$ cat src/rtl/frame_bit_writer_pkg.sv
// Shared constants and FSM encoding for the frame capture path and the correlator.
package frame_bit_writer_pkg;

  localparam int PIX_W  = 8;
  localparam int COLS   = 128;
  localparam int ROWS   = 256;
  localparam int ADDR_W = 9;
  localparam int ROW_W  = ADDR_W - 1;

  typedef enum logic [1:0] {
    ST_IDLE  = 2'd0,
    ST_ARMED = 2'd1,
    ST_FILL  = 2'd2
  } fbw_state_t;

endpackage

$ cat src/rtl/frame_bit_writer_if.sv
// Pixel stream, control and BRAM write port of the frame bit writer.
interface frame_bit_writer_if #(
  parameter int PIX_W = frame_bit_writer_pkg::PIX_W,
  parameter int COLS  = frame_bit_writer_pkg::COLS
);
  import frame_bit_writer_pkg::*;

  logic             go;
  logic [PIX_W-1:0] threshold;
  logic [PIX_W-1:0] pix_data;
  logic             pix_valid;
  logic             pix_sof;
  logic [ADDR_W-1:0] bram_addr;
  logic [COLS-1:0]  bram_din;
  logic             bram_we;
  logic             busy;
  logic             frame_done;
  logic             curr_frame_bram_offset_sel;

  modport master (
    output go, threshold, pix_data, pix_valid, pix_sof,
    input  bram_addr, bram_din, bram_we, busy, frame_done, curr_frame_bram_offset_sel
  );

  modport slave (
    input  go, threshold, pix_data, pix_valid, pix_sof,
    output bram_addr, bram_din, bram_we, busy, frame_done, curr_frame_bram_offset_sel
  );

endinterface

$ cat src/rtl/frame_bit_writer_row_packer.sv
// Binarizes accepted pixels and packs them MSB-first into a row word; flags the last column.
module row_packer #(
  parameter int PIX_W = frame_bit_writer_pkg::PIX_W,
  parameter int COLS  = frame_bit_writer_pkg::COLS
) (
  input  logic             clk,
  input  logic             resetn,
  input  logic             accept,
  input  logic             start,
  input  logic [PIX_W-1:0] pix_data,
  input  logic [PIX_W-1:0] threshold,
  output logic             row_done,
  output logic [COLS-1:0]  row_word
);
  localparam int CW = (COLS > 1) ? $clog2(COLS) : 1;

  logic [CW-1:0]   col_q;
  logic [CW-1:0]   col_eff;
  logic [COLS-1:0] shreg_q;
  logic            pix_bit;

  assign pix_bit  = (pix_data >= threshold);
  // A start pixel is column 0 regardless of where the previous row stopped.
  assign col_eff  = start ? '0 : col_q;
  assign row_done = accept && (col_eff == CW'(COLS - 1));
  assign row_word = {shreg_q[COLS-2:0], pix_bit};

  always_ff @(posedge clk or negedge resetn) begin
    if (!resetn) begin
      col_q   <= '0;
      shreg_q <= '0;
    end else if (accept) begin
      shreg_q <= row_word;
      col_q   <= row_done ? '0 : col_eff + 1'b1;
    end
  end

endmodule

$ cat src/rtl/frame_bit_writer.sv
// Captures one binarized frame into the idle BRAM bank, one row word per write.
//   state    | meaning
//   ST_IDLE  | waiting for go
//   ST_ARMED | waiting for the start-of-frame pixel
//   ST_FILL  | packing rows; last_q marks the final write cycle
module frame_bit_writer #(
  parameter int PIX_W = frame_bit_writer_pkg::PIX_W,
  parameter int COLS  = frame_bit_writer_pkg::COLS,
  parameter int ROWS  = frame_bit_writer_pkg::ROWS
) (
  input  logic                clk,
  input  logic                resetn,
  frame_bit_writer_if.slave   bus
);
  import frame_bit_writer_pkg::*;

  fbw_state_t        state_q, state_d;
  logic [ROW_W-1:0]  row_q, row_d, row_eff;
  logic              last_q, last_d;
  logic              sel_q, sel_d;
  logic              done_q, done_d;
  logic              we_q, we_d;
  logic [ADDR_W-1:0] addr_q, addr_d;
  logic [COLS-1:0]   din_q, din_d;
  logic              sof_pix, accept, start, row_done;
  logic [COLS-1:0]   row_word;

  assign sof_pix = bus.pix_valid & bus.pix_sof;
  assign accept  = ((state_q == ST_ARMED) && sof_pix) ||
                   ((state_q == ST_FILL) && !last_q && bus.pix_valid);
  assign start   = bus.pix_sof;
  assign row_eff = start ? '0 : row_q;

  row_packer #(.PIX_W(PIX_W), .COLS(COLS)) u_packer (
    .clk       (clk),
    .resetn    (resetn),
    .accept    (accept),
    .start     (start),
    .pix_data  (bus.pix_data),
    .threshold (bus.threshold),
    .row_done  (row_done),
    .row_word  (row_word)
  );

  always_comb begin
    state_d = state_q;
    row_d   = row_q;
    last_d  = last_q;
    sel_d   = sel_q;
    done_d  = 1'b0;
    we_d    = 1'b0;
    addr_d  = addr_q;
    din_d   = din_q;
    case (state_q)
      ST_IDLE:  if (bus.go) state_d = ST_ARMED;
      ST_ARMED: if (sof_pix) begin
        state_d = ST_FILL;
        row_d   = '0;
      end
      ST_FILL: begin
        if (last_q) begin
          state_d = ST_IDLE;
          last_d  = 1'b0;
          done_d  = 1'b1;
          sel_d   = ~sel_q;
          row_d   = '0;
        end else if (sof_pix) begin
          row_d = '0;
        end
      end
      default: state_d = ST_IDLE;
    endcase
    // The bank stays fixed for the whole frame; the last row ends it without wrapping.
    if (row_done) begin
      we_d   = 1'b1;
      addr_d = {~sel_q, row_eff};
      din_d  = row_word;
      if (row_eff == ROW_W'(ROWS - 1)) last_d = 1'b1;
      else                             row_d  = row_eff + 1'b1;
    end
  end

  always_ff @(posedge clk or negedge resetn) begin
    if (!resetn) begin
      state_q <= ST_IDLE;
      row_q   <= '0;
      last_q  <= 1'b0;
      sel_q   <= 1'b0;
      done_q  <= 1'b0;
      we_q    <= 1'b0;
      addr_q  <= '0;
      din_q   <= '0;
    end else begin
      state_q <= state_d;
      row_q   <= row_d;
      last_q  <= last_d;
      sel_q   <= sel_d;
      done_q  <= done_d;
      we_q    <= we_d;
      addr_q  <= addr_d;
      din_q   <= din_d;
    end
  end

  assign bus.bram_we                    = we_q;
  assign bus.bram_addr                  = addr_q;
  assign bus.bram_din                   = din_q;
  assign bus.frame_done                 = done_q;
  assign bus.busy                       = (state_q != ST_IDLE);
  assign bus.curr_frame_bram_offset_sel = sel_q;

endmodule

$ cat src/flat_wrapper.sv
// flat-port wrapper written by rule: the top's interface ports become plain ports
module frame_bit_writer_flat import frame_bit_writer_pkg::*;
#(
  parameter int PIX_W = frame_bit_writer_pkg::PIX_W,
  parameter int COLS  = frame_bit_writer_pkg::COLS,
  parameter int ROWS  = frame_bit_writer_pkg::ROWS
)
  (clk, resetn, bus_go, bus_threshold, bus_pix_data, bus_pix_valid, bus_pix_sof, bus_bram_addr, bus_bram_din, bus_bram_we, bus_busy, bus_frame_done, bus_curr_frame_bram_offset_sel);
  frame_bit_writer_if #(.PIX_W(PIX_W), .COLS(COLS)) bus_i ();
  input  logic clk;
  input  logic resetn;
  input wire logic [$bits(bus_i.go)-1:0] bus_go;
  input wire logic [$bits(bus_i.threshold)-1:0] bus_threshold;
  input wire logic [$bits(bus_i.pix_data)-1:0] bus_pix_data;
  input wire logic [$bits(bus_i.pix_valid)-1:0] bus_pix_valid;
  input wire logic [$bits(bus_i.pix_sof)-1:0] bus_pix_sof;
  output wire logic [$bits(bus_i.bram_addr)-1:0] bus_bram_addr;
  output wire logic [$bits(bus_i.bram_din)-1:0] bus_bram_din;
  output wire logic [$bits(bus_i.bram_we)-1:0] bus_bram_we;
  output wire logic [$bits(bus_i.busy)-1:0] bus_busy;
  output wire logic [$bits(bus_i.frame_done)-1:0] bus_frame_done;
  output wire logic [$bits(bus_i.curr_frame_bram_offset_sel)-1:0] bus_curr_frame_bram_offset_sel;
  assign bus_i.go = bus_go;
  assign bus_i.threshold = bus_threshold;
  assign bus_i.pix_data = bus_pix_data;
  assign bus_i.pix_valid = bus_pix_valid;
  assign bus_i.pix_sof = bus_pix_sof;
  assign bus_bram_addr = bus_i.bram_addr;
  assign bus_bram_din = bus_i.bram_din;
  assign bus_bram_we = bus_i.bram_we;
  assign bus_busy = bus_i.busy;
  assign bus_frame_done = bus_i.frame_done;
  assign bus_curr_frame_bram_offset_sel = bus_i.curr_frame_bram_offset_sel;
  frame_bit_writer #(.PIX_W(PIX_W), .COLS(COLS), .ROWS(ROWS)) u_core (.clk(clk), .resetn(resetn), .bus(bus_i));
endmodule
$ cat config.mk
export PLATFORM = asap7
export DESIGN_NAME = frame_bit_writer_flat
export DESIGN_NICKNAME = d
export VERILOG_FILES = /design/src/rtl/frame_bit_writer_pkg.sv /design/src/rtl/frame_bit_writer_if.sv /design/src/rtl/frame_bit_writer_row_packer.sv /design/src/rtl/frame_bit_writer.sv /design/src/flat_wrapper.sv
export SDC_FILE = /design/constraint.sdc
export NUM_CORES = 1
export LEC_CHECK = 0
export ABC_AREA = 1
export BUFFER_PORTS_ARGS = -buffer_cell BUFx2_ASAP7_75t_R
export CAP_MARGIN = 10
export CORE_UTILIZATION = 53
export CORNER = BC
export DETAILED_ROUTE_END_ITERATION = 6
export GPL_TIMING_DRIVEN = 1
export PLACE_DENSITY_LB_ADDON = 0.15
export SYNTH_ARGS = -nofsm -noshare
export SYNTH_HDL_FRONTEND = slang
export SYNTH_SLANG_ARGS = --single-unit
$ cat constraint.sdc
# times in ps, capacitances in fF
create_clock -name clk -period 270 [get_ports clk]
set_input_delay 81 -clock clk [delete_from_list [all_inputs] [get_ports clk]]
set_output_delay 81 -clock clk [all_outputs]
set_load 0.5 [all_outputs]
Yosys cells after proc, flatten, opt, wreduce, memory -nomap -nowiden
Cells that the tools add are included.

word-level totals
  bits in registers = 285
  output and inout port bits = 141

cells by class
  $lt $le $gt $ge = 1
  $add $sub $neg = 2
  reduce and logical (&&, ||, !) cells = 10
  equality and inequality tests = 7
  muxes and demuxes = 18
  bitwise logic cells = 2

operators by type and width
  operator                                               count
  two-way mux 8 bit                                      5
  one-hot mux 8 bit (2 select lines)                     1
  two-way mux 7 bit                                      2
  adder 8 x 1 -> 8 bit, second input constant            1
  equality test 8 bit, second input constant             1
  >= comparator 8 bit                                    1
  adder 7 x 1 -> 7 bit, second input constant            1
  equality test 7 bit, second input constant             1
  two-way mux 1 bit                                      6
  two-way mux 2 bit                                      3
  one-hot mux 2 bit (3 select lines)                     1
  logical AND 1 bit                                      4
  inequality test 2 x 1 -> 1 bit, second input constant  2
  AND reduction 3 bit                                    1
  equality test 2 x 1 -> 1 bit, second input constant    1
  equality test 2 bit, second input constant             1
  zero test 2 bit                                        1
  inequality test 2 bit, second input constant           1
  AND reduction 2 bit                                    1
  nonzero test 2 bit                                     1
  bitwise AND 1 bit                                      1
  zero test 1 bit                                        1
  logical OR 1 bit                                       1
  inverter 1 bit                                         1

Logic depth before layout (Yosys ltp)
Gate-level depths: netlist of the first run.

  depth after elaboration = 6
  mapped depth = 11

Hierarchy
Synthesis of the first run repeated with hierarchy kept, for this count alone.

unflattened totals
  cells, all modules = 1295
  area, all modules = 187.149 sq um

by module, submodules not included
  module            seq. area each (sq um)  area an instance (sq um)  cells an instance  times used
  frame_bit_writer  57.241                  98.123                    677                1
  row_packer        50.797                  89.025                    618                1

Worst setup path before layout of the first run
Ideal clock, no wire load.

  path type = in2reg
  from = input bus_pix_sof
  to = register u_core.din_q[109] (netlist: u_core.bus.bram_din[109])
  path slack = 4.1 ps
  stages = 10
  data arrival time = 250.6 ps
  required time = 254.7 ps
  cells stage by stage = BUFx3 NAND2x1 INVx1 NAND2x1 OAI21x1 INVx2 NOR2x2 BUFx3 BUFx3 OAI21x1

between the ends
  word-level cells in the longest chain between the ends = 4
  elaborated cells on any way between the ends = 6
  classes of those cells = 1 x eq/ne; 1 x mux; 1 x bitwise; 3 x reduce/logical

RTL lines
  element                                                                    line                               text
  start, declared                                                            flat_wrapper.sv:16                 input wire logic [$bits(bus_i.pix_sof)-1:0] bus_pix_sof;
  parallel branches: the longest is 3 deep, another holds two-way mux 7 bit  -
  logical AND 1 bit *                                                        frame_bit_writer_row_packer.sv:25  assign row_done = accept && (col_eff == CW'(COLS - 1));
  end signal, assigned                                                       frame_bit_writer.sv:101            din_q <= din_d;
  end, declared                                                              frame_bit_writer.sv:24             logic [COLS-1:0] din_q, din_d;

Every way passes the cells marked *.
A chain may end at the register's enable or synchronous reset.

Worst setup path in the final report of the first run
  from = register u_core.state_q[0]
  to = output bus_busy

between the ends
  word-level cells in the longest chain between the ends = 1

RTL lines
  element                 line                     text
  start, declared         frame_bit_writer.sv:17   fbw_state_t state_q, state_d;
  start signal, assigned  frame_bit_writer.sv:94   state_q <= state_d;
  nonzero test 2 bit      frame_bit_writer.sv:109  assign bus.busy = (state_q != ST_IDLE);
  end, declared           flat_wrapper.sv:20       output wire logic [$bits(bus_i.busy)-1:0] bus_busy;

No other way between the ends.

==> reports/metrics.csv, run 1 <==
metric,value,unit
status,completed,
synthFlopType,DFFASRHQNx1,
pwr-share-clk,0.287,
setup_viol,0,
yosysMostFrequentCell,INVx1,
crit_type,reg2out,
post-cts-setup-buffer-count,0,
place_ws,0.254,ps
cp_max_fo,6,
grt_pass1_wl,5220,um
cts_root_buf,BUFx4,
overflow,0,
synth_area,189,um2
finalCriticalPeriod,248,ps
pin_count,162,
dieArea,436,um2
vias,11800,
finalCritPeriodShare,0.917,
final_max_slew_viol_count,0,
fp-row-count,69,
hp-class,in2async,
cts_resized,0,
r2r_setup_slack,26,ps
timing.slew.headroom,0.672,
p_comb_frac,0.268,
crit_path_start_kind,flip-flop,
grt_max_degree,66,
powerDensity,20100,nW/um2
wire_per_inst,1.61,um
wl,3120,um
regToRegEndpoint,u_core.bus.bram_din[107]$_DFFE_PN0P_,
area_growth,20.8,%
setup_ws,22.3,ps
critPathRequiredTime,189,ps
regArea,108,um2
synthTopCellsByCount,"INVx1, DFFASRHQNx1, OAI21x1",
p_total,4.58,mW
grt_pass1_vias,11100,
yosysWarnings,1,
clk_latency,69,ps
synth_top_area_frac,0.572,
die_h,20.9,um
multi_input_area,62.8,um2
fin_nets,1795,
synth_cell_types,28,
r2r_start,u_core.state_q[1]$_DFFE_PN0P_,
ys_seq_elements,285,
crit_arrival,167,ps
p_seq_frac,0.444,
ir_worst_vdd,5430,uV
yosysSeqAreaShare,0.572,
r2r_cells,9,
core,351,um2
ctsHoldBuffers,0,
finalSetupTns,0,ps
use_m3,0.177,
clock-sinks,285,
fin_worst_skew,4.36,ps
drt_pass1_iterations,4,
start_util,0.538,
dpl.cell_count,1876,
rsz0062_at_grt,no,
final_core_util,0.650,
dieWidth,20.9,um
viasPerCell,6.08,
final.fill_count,1913,
diodes,0,
synthArstFlopShare,1.00,
clk_pin_slew,12,ps
fmax,4040,MHz
hold_viol,0,
swShare,0.332,
holdWs,9.33,ps
grt_util_m2,0.213,
ys_top_cells_by_area,"DFFASRHQNx1, OAI21x1, NAND2x1",
drc_errors,0,
fin_cells,1937,
drtAntennaViolNets,0,
port_buffers,161,
cts_tree,done,
gp_congestion,0.545,
worstMarginPinSlew,105,ps
first_iter_violations,310,
track_usage,0.0885,
synth_area_per_cell,0.146,um2
htreeDepth,2,
stdcell_area,228,um2
dpl_cell_area,220,um2
m4_usage,0.0238,
synth_top_cell_by_area,DFFASRHQNx1,
leakage,129,nW
p_switching,1.52,mW
cts_buffer_depth,3,
intPower,3.06,mW
drive_gt1_frac,0.172,
numCtsBuffers,34,
maxCapViolCount,0,
netlist_instances,1297,
end_kind,output port,
dp_hpwl,2290,um
busiest_layer,M2,
## area by class of cell
cell class              instances  area share
flip-flops and latches        285       0.474
multi-input cells             646       0.275
repair buffers                218      0.0830
inverters                     304      0.0585
tie cells                     285      0.0547
clock buffers                  60      0.0371
well taps                     138      0.0176
clock inverters                 1    0.000320
## flip-flops by register name (all words and copies together), names as in the netlist
signal	cells
u_core.bus.bram_din	128
u_core.row_q	8
u_core.u_packer.col_q	7
u_core.bus.curr_frame_bram_offset_sel	1
u_core.bus.frame_done	1
u_core.state_q	2
u_core.u_packer.shreg_q	127
u_core.bus.bram_addr	9
u_core.last_q	1
u_core.bus.bram_we	1
## worst max-delay path, cell delays in order, from the launching register on
cell         delay (ps)
DFFASRHQNx1          56
AND2x2               23
INVx1                 6
BUFx2                12
## power groups by stage
stage	Sequential (mW)	Clock, mW	Combinational [mW]
after floorplan	2.04	0	1.09
after global placement	2.06	0	1.21
after detailed placement	2.06	0	1.23
after CTS	2.04	1.33	1.23
after global routing	2.05	1.38	1.30
final	2.03	1.32	1.23
## metal layers
layer	wire (um)	share of wire	up-vias
M2	1190	0.38	6509
M4	287	0.092	138
M3	1530	0.49	580
M7	0	0	-
M5	114	0.036	0
M6	0	0	0
M1	-	-	4549
## cell usage in the layout, fill, tap and decap left out
master / count
AOI21x1: 13
NOR2x1: 149
NAND3x1: 1
AOI22x1: 4
NOR3x1: 1
BUFx12: 1
BUFx2: 177
MAJx2: 1
XOR2x2: 4
BUFx24: 1
AO22x1: 1
AND2x2: 10
AND3x1: 5
INVx1: 301
INVx3: 1
BUFx4: 5
OR2x2: 2
OAI22x1: 1
INVx2: 3
OA21x2: 5
NAND2x2: 1
DFFASRHQNx1: 285
AO21x1: 134
OAI21x1: 155
NOR2x2: 1
XNOR2x2: 4
NAND2x1: 152
BUFx3: 25
BUFx6f: 31
TIEHIx1: 285
BUFx5: 1
AND4x1: 1
AO32x1: 1
BUFx8: 37
## cells by family after synthesis
logic type,Yosys count,share of synthesized area
other,1,0.000232
buffers and inverters,365,0.0955
XOR/XNOR,8,0.00679
AND/OR/NAND/NOR,323,0.151
flip-flops,285,0.572
adder cells (fa/ha/maj),1,0.000695
AO/OA/AOI/OAI,314,0.174
## worst max-delay path by stage
stage | start | end | slack (ps) | cells after the start
6_report | u_core.state_q[0]$_DFFE_PN0P_ | bus_busy | 22 | 3
3_5_place_dp | bus_pix_sof | u_core.row_q[4]$_DFF_PN0_ | 0.3 | 11
4_1_cts | u_core.state_q[0]$_DFFE_PN0P_ | bus_busy | 19 | 3
2_1_floorplan | bus_pix_sof | u_core.bus.bram_din[109]$_DFFE_PN0P_ | 4 | 10
3_3_place_gp | bus_pix_sof | u_core.row_q[4]$_DFF_PN0_ | 3 | 11
5_1_grt | u_core.state_q[0]$_DFFE_PN0P_ | bus_busy | 14 | 3
No activity file was read; power rests on OpenSTA's default activity.
==> run 2: changes to the inputs <==
--- a/config.mk
+++ b/config.mk
@@ -8,7 +8,7 @@
 export ABC_AREA = 1
 export BUFFER_PORTS_ARGS = -buffer_cell BUFx2_ASAP7_75t_R
 export CAP_MARGIN = 10
-export CORE_UTILIZATION = 53
+export CORE_UTILIZATION = 64
 export CORNER = BC
 export DETAILED_ROUTE_END_ITERATION = 6
 export GPL_TIMING_DRIVEN = 1
==> constraint.sdc (replaced) <==
# times in ps, capacitances in fF
create_clock -name clk -period 300 [get_ports clk]
set_input_delay 90 -clock clk [delete_from_list [all_inputs] [get_ports clk]]
set_output_delay 90 -clock clk [all_outputs]
set_load 0.5 [all_outputs]
==> reports/metrics.csv, run 2 (synthesized netlist as in run 1, its figures left out) <==
metric,value,unit,change
fin_nets,1782,,-0.72%
dp_hpwl,2270,um,-0.73%
drt_pass1_iterations,4,,unchanged
end_kind,output port,,
drtAntennaViolNets,0,,unchanged
dpl.cell_count,1854,,-1.2%
pwr-share-clk,0.278,,-0.009
vias,11700,,-0.87%
cts_buffer_depth,3,,unchanged
status,completed,,
cts_resized,0,,unchanged
htreeDepth,1,,-1
gp_congestion,0.544,,-0.22%
grt_pass1_vias,11100,,-0.063%
regArea,108,um2,unchanged
max_stage_delay,56,ps,about the same
fp-row-count,63,,-8.7%
post-cts-setup-buffer-count,0,,unchanged
port_buffers,161,,unchanged
ir_worst_vdd,6910,uV,+27%
swShare,0.333,,+0.00159
fin_cells,1908,,-1.5%
p_seq_frac,0.448,,+0.004
first_iter_violations,314,,+1.3%
crit_arrival,174,ps,+7 ps
p_comb_frac,0.274,,+0.006
clk_pin_slew,13,ps,about the same
cp_slowest_cell,DFFASRHQNx1,,
p_switching,1.36,mW,-10%
grt_pass1_wl,5130,um,-1.9%
largest_register_ff_count,128,,unchanged
maxCapViolCount,0,,unchanged
numCtsBuffers,31,,-8.8%
pin_count,162,,unchanged
layout_common_cells,"INVx1, DFFASRHQNx1, TIEHIx1",,
cts_root_buf,BUFx4,,
crit_type,reg2out,,
finalSetupTns,0,ps,unchanged
worstMarginPinSlew,117,ps,+12.0 ps
dieWidth,19.2,um,-8.1%
area_growth,19.3,%,
timing.slew.headroom,0.635,,-0.0374
fmax,3790,MHz,
diodes,0,,unchanged
path_cells,AND2x2 > INVx1 > BUFx2,,
holdWs,17.3,ps,+8.01 ps
multi_input_area,62.8,um2,unchanged
track_usage,0.102,,+0.0134
powerDensity,18100,nW/um2,-9.7%
wl_m4,273,um,-4.9%
hp-class,in2async,,
leakage,126,nW,-2.4%
intPower,2.73,mW,-11%
fin_worst_skew,5.94,ps,+1.59 ps
setup_viol,0,,unchanged
p_total,4.09,mW,-11%
clk_latency,77,ps,+8 ps
start_util,0.649,,+0.111
wl_m2,1070,um,-10%
cts_tree,done,,
wl,3020,um,-3.2%
final.fill_count,1516,,-21%
dieArea,368,um2,-16%
crit_path_start_kind,flip-flop,,
layout_commonest_cell,INVx1,,
wire_per_inst,1.58,um,-1.8%
final_max_slew_viol_count,0,,unchanged
grt_max_degree,50,,-24%
clock-sinks,285,,unchanged
finalCritPeriodShare,0.880,,
dr_wl_m3,1570,um,+2.9%
die_h,19.2,um,-8.1%
drc_errors,0,,unchanged
cp_max_fo,6,,unchanged
critPathRequiredTime,210,ps,+21 ps
ctsHoldBuffers,0,,unchanged
hold_viol,0,,unchanged
drive_gt1_frac,0.164,,-0.00790
overflow,0,,unchanged
rsz0062_at_grt,no,,
core,291,um2,-17%
viasPerCell,6.12,,+0.64%
finalCriticalPeriod,264,ps,
[run 2: changes by cell type in the layout (fill, tap and decap cells not counted)]
cell	change
BUFx2	-6
BUFx6f	-10
INVx3	+1
BUFx3	+1
BUFx24	-1
BUFx4	-2
[run 2: power groups by stage]
stage	sequential [mW]	clock, mW	combinational [mW]
floorplan	1.83	0	0.980
global placement	1.85	0	1.09
detailed placement	1.86	0	1.11
CTS	1.83	1.14	1.12
global route	1.85	1.19	1.18
finish	1.83	1.14	1.12
[run 2: metal layers]
metal / global-route usage / up-vias / share of wire
M7: 0 / - / 0
M6: 0 / 0 / 0
M5: 0.0228 / 0 / 0.034
M4: 0.0233 / 131 / 0.090
M3: 0.215 / 629 / 0.52
M2: 0.241 / 6395 / 0.35
M1: - / 4519 / -
[run 2: worst paths after layout]
kind | cells past startpoint | from | slack [ps] | endpoint
hold / removal | 1 | resetn | 17 | u_core.bus.bram_din[25]$_DFFE_PN0P_
min in group clk | 2 | bus_go | 26 | u_core.state_q[0]$_DFFE_PN0P_
setup reg to reg | 8 | u_core.state_q[1]$_DFFE_PN0P_ | 47 | u_core.u_packer.shreg_q[48]$_DFFE_PN0P_
max in group asynchronous | 2 | resetn | 184 | u_core.u_packer.shreg_q[85]$_DFFE_PN0P_
setup / recovery | 3 | u_core.state_q[0]$_DFFE_PN0P_ | 36 | bus_busy
hold reg to reg | 1 | u_core.bus.bram_din[1]$_DFFE_PN0P_ | 38 | u_core.bus.bram_din[1]$_DFFE_PN0P_
[run 2: area by class of cell]
class	count	area share
Clock buffer	52	0.0347
Inverter	304	0.0592
Sequential cell	285	0.479
Multi-Input combinational cell	646	0.278
Clock inverter	2	0.000647
Tap cell	126	0.0163
Timing Repair Buffer	208	0.0760
Tie cell	285	0.0553
[run 2: critical path: cells and delay by family (launching register included)]
kind / cells / cell delay (ps)
and+or+nand+nor: 1 / 23
DFF: 1 / 56
buffers and inverters: 2 / 18
[run 2: through the flow]
step | area [um2] | util | worst slack, ps
6_report | 225 | 0.774 | 35.9
5_1_grt | 225 | 0.774 | 29.4
4_1_cts | 225 | 0.774 | 33.9
3_5_place_dp | 217 | 0.747 | 9.88
3_3_place_gp | 217 | 0.747 | 14.8
2_1_floorplan | 201 | - | 25.1
==> run 3: changes to the inputs <==
--- a/config.mk
+++ b/config.mk
@@ -5,14 +5,15 @@
 export SDC_FILE = /design/constraint.sdc
 export NUM_CORES = 1
 export LEC_CHECK = 0
-export ABC_AREA = 1
 export BUFFER_PORTS_ARGS = -buffer_cell BUFx2_ASAP7_75t_R
 export CAP_MARGIN = 10
-export CORE_UTILIZATION = 64
+export CORE_UTILIZATION = 65
 export CORNER = BC
+export CTS_BUF_LIST = BUFx8_ASAP7_75t_R
 export DETAILED_ROUTE_END_ITERATION = 6
 export GPL_TIMING_DRIVEN = 1
 export PLACE_DENSITY_LB_ADDON = 0.15
+export SKIP_CTS_REPAIR_TIMING = 1
 export SYNTH_ARGS = -nofsm -noshare
 export SYNTH_HDL_FRONTEND = slang
 export SYNTH_SLANG_ARGS = --single-unit
==> reports/metrics.csv, run 3 <==
metric,value,unit,change
stdcell_area,218,um2,-3.3%
rsz0062_at_grt,no,,
port_buffers,161,,unchanged
first_iter_violations,312,,-0.64%
finalCriticalPeriod,246,ps,-18.1 ps
drive_gt1_frac,0.339,,+0.175
crit_buf_inv,2,,unchanged
multi_input_area,62.7,um2,-0.16%
fmax,4070,MHz,+7.4%
clk_pin_slew,12,ps,about the same
maxCapViolCount,0,,unchanged
status,completed,,
r2r_setup_slack,54,ps,+7 ps
worstSetupStartpoint,u_core.state_q[1]$_DFFE_PN0P_,,
start_util,0.663,,+0.0147
layout_common_cells,"DFFASRHQNx1, TIEHIx1, INVx1",,
synthArstFlopShare,1.00,,unchanged
p_total,2.58,mW,-37%
largest_register_ff_count,128,,unchanged
track_usage,0.105,,+0.00289
drc_errors,0,,unchanged
final_core_util,0.790,,+0.0165
cts_buffer_depth,3,,unchanged
crit_type,reg2reg,,
netlist_instances,1138,,-12%
synth_top_cell_by_area,DFFASRHQNx1,,
crit_path_start_kind,flip-flop,,
leakage,123,nW,-2.2%
crit_arrival,291,ps,+117 ps
critPathRequiredTime,345,ps,+135 ps
die_h,18.8,um,-2.1%
wl,2990,um,-1.1%
end_kind,flip-flop,,
r2r_start,u_core.state_q[1]$_DFFE_PN0P_,,
yosysMostFrequentCell,DFFASRHQNx1,,
ys_top_cells_by_area,"DFFASRHQNx1, OA21x2, AOI21x1",,
yosysWarnings,1,,unchanged
synthTopCellsByCount,"DFFASRHQNx1, INVx1, OA21x2",,
core,276,um2,-5.3%
synth_top_area_frac,0.591,,+0.0187
cp_max_fo,74,,+68
ys_seq_elements,285,,unchanged
viasPerCell,6.51,,+6.4%
dp_hpwl,2150,um,-5.2%
yosysSeqAreaShare,0.591,,+0.0187
synth_cell_types,34,,+21%
final.fill_count,1321,,-13%
area_growth,19.1,%,
holdWs,31.2,ps,+13.9 ps
cp_slowest_cell,DFFASRHQNx1,,
critPathTopFamily,flip-flops,,
regArea,108,um2,unchanged
clock-sinks,285,,unchanged
ir_worst_vdd,4980,uV,-28%
final_max_slew_viol_count,0,,unchanged
powerDensity,11800,nW/um2,-35%
diodes,0,,unchanged
fin_worst_skew,4.37,ps,-1.57 ps
drtAntennaViolNets,0,,unchanged
cts_tree,done,,
synth_area,183,um2,-3.2%
overflow,0,,unchanged
finalCritPeriodShare,0.820,,-0.0604
finalSetupTns,0,ps,unchanged
grt_pass1_vias,10500,,-5.3%
dieArea,352,um2,-4.2%
synth_area_per_cell,0.161,um2,+10%
hp-class,in2async,,
fin_nets,1606,,-9.9%
clk_latency,64,ps,-13 ps
setup_viol,0,,unchanged
pin_count,162,,unchanged
wire_per_inst,1.73,um,+9.4%
grt_pass1_wl,4980,um,-2.9%
max_stage_delay,50,ps,-7 ps
numCtsBuffers,31,,unchanged
drt_pass1_iterations,4,,unchanged
grt_max_degree,75,,+50%
vias,11200,,-3.7%
worstMarginPinSlew,162,ps,+45.2 ps
hold_viol,0,,unchanged
dieWidth,18.8,um,-2.1%
dpl_cell_area,211,um2,-3.1%
fp-row-count,61,,-3.2%
cts_root_buf,BUFx8,,
gp_congestion,0.539,,-0.99%
timing.slew.headroom,0.493,,-0.141
htreeDepth,1,,unchanged
path_cells,INVx1 > AND3x1 > OAI21x1 > BUFx24 > AOI21x1,,
synthFlopType,DFFASRHQNx1,,
-- run 3: layout make-up --
type,instances,area share
Timing Repair Buffer,197,0.0773
Clock inverter,14,0.00321
Multi-Input combinational cell,626,0.288
Sequential cell,285,0.496
Clock buffer,38,0.0305
Inverter,159,0.0321
Tie cell,285,0.0572
Tap cell,122,0.0163
-- run 3: cells by family (layout without fill, tap and decap cells) --
group,after synthesis,after routing,share of synthesized area
simple gates,303,303,0.147
xor+xnor,9,9,0.00789
other cells,1,285,0.000239
buf+inv,226,408,0.0666
compound gates,312,312,0.187
flops,285,285,0.591
fa+ha+maj,2,2,0.00143
-- run 3: metal layers --
metal	track usage	wire, um
M5	0.0218	92
M4	0.0287	332
M7	0	0
M3	0.219	1530
M2	0.248	1030
M6	0	0
-- run 3: worst reg2reg max path: stages, from the launching register on --
cell         delay, ps
DFFASRHQNx1         50
INVx1               18
AND3x1              32
OAI21x1             23
BUFx24              31
AOI21x1             74
-- run 3: per-stage QoR --
step                      instances  setup slack [ps]
after floorplan                1422              19.5
after global placement         1674              15.6
after detailed placement       1674              13.2
after CTS                      1726              60.2
after global routing           1726              49.5
final                          1726              54.0
-- run 3: power by group --
part	leakage [nW]	internal [mW]	switching [mW]	total [mW]
clock	6.11	0.581	0.484	1.06
combinational	84.7	0.123	0.263	0.386
sequential	32.3	1.07	0.0603	1.13
total	123	1.77	0.807	2.58
-- run 3: worst paths after layout --
kind                                                       endpoint  cells after the start
min                             u_core.bus.bram_din[86]$_DFFE_PN0P_                      1
min reg2reg                u_core.u_packer.shreg_q[126]$_DFFE_PN0P_                      1
min in group clk           u_core.u_packer.shreg_q[126]$_DFFE_PN0P_                      1
max in group asynchronous      u_core.bus.bram_din[117]$_DFFE_PN0P_                      2
max                        u_core.u_packer.shreg_q[102]$_DFFE_PN0P_                      5
max reg2reg                u_core.u_packer.shreg_q[102]$_DFFE_PN0P_                      5
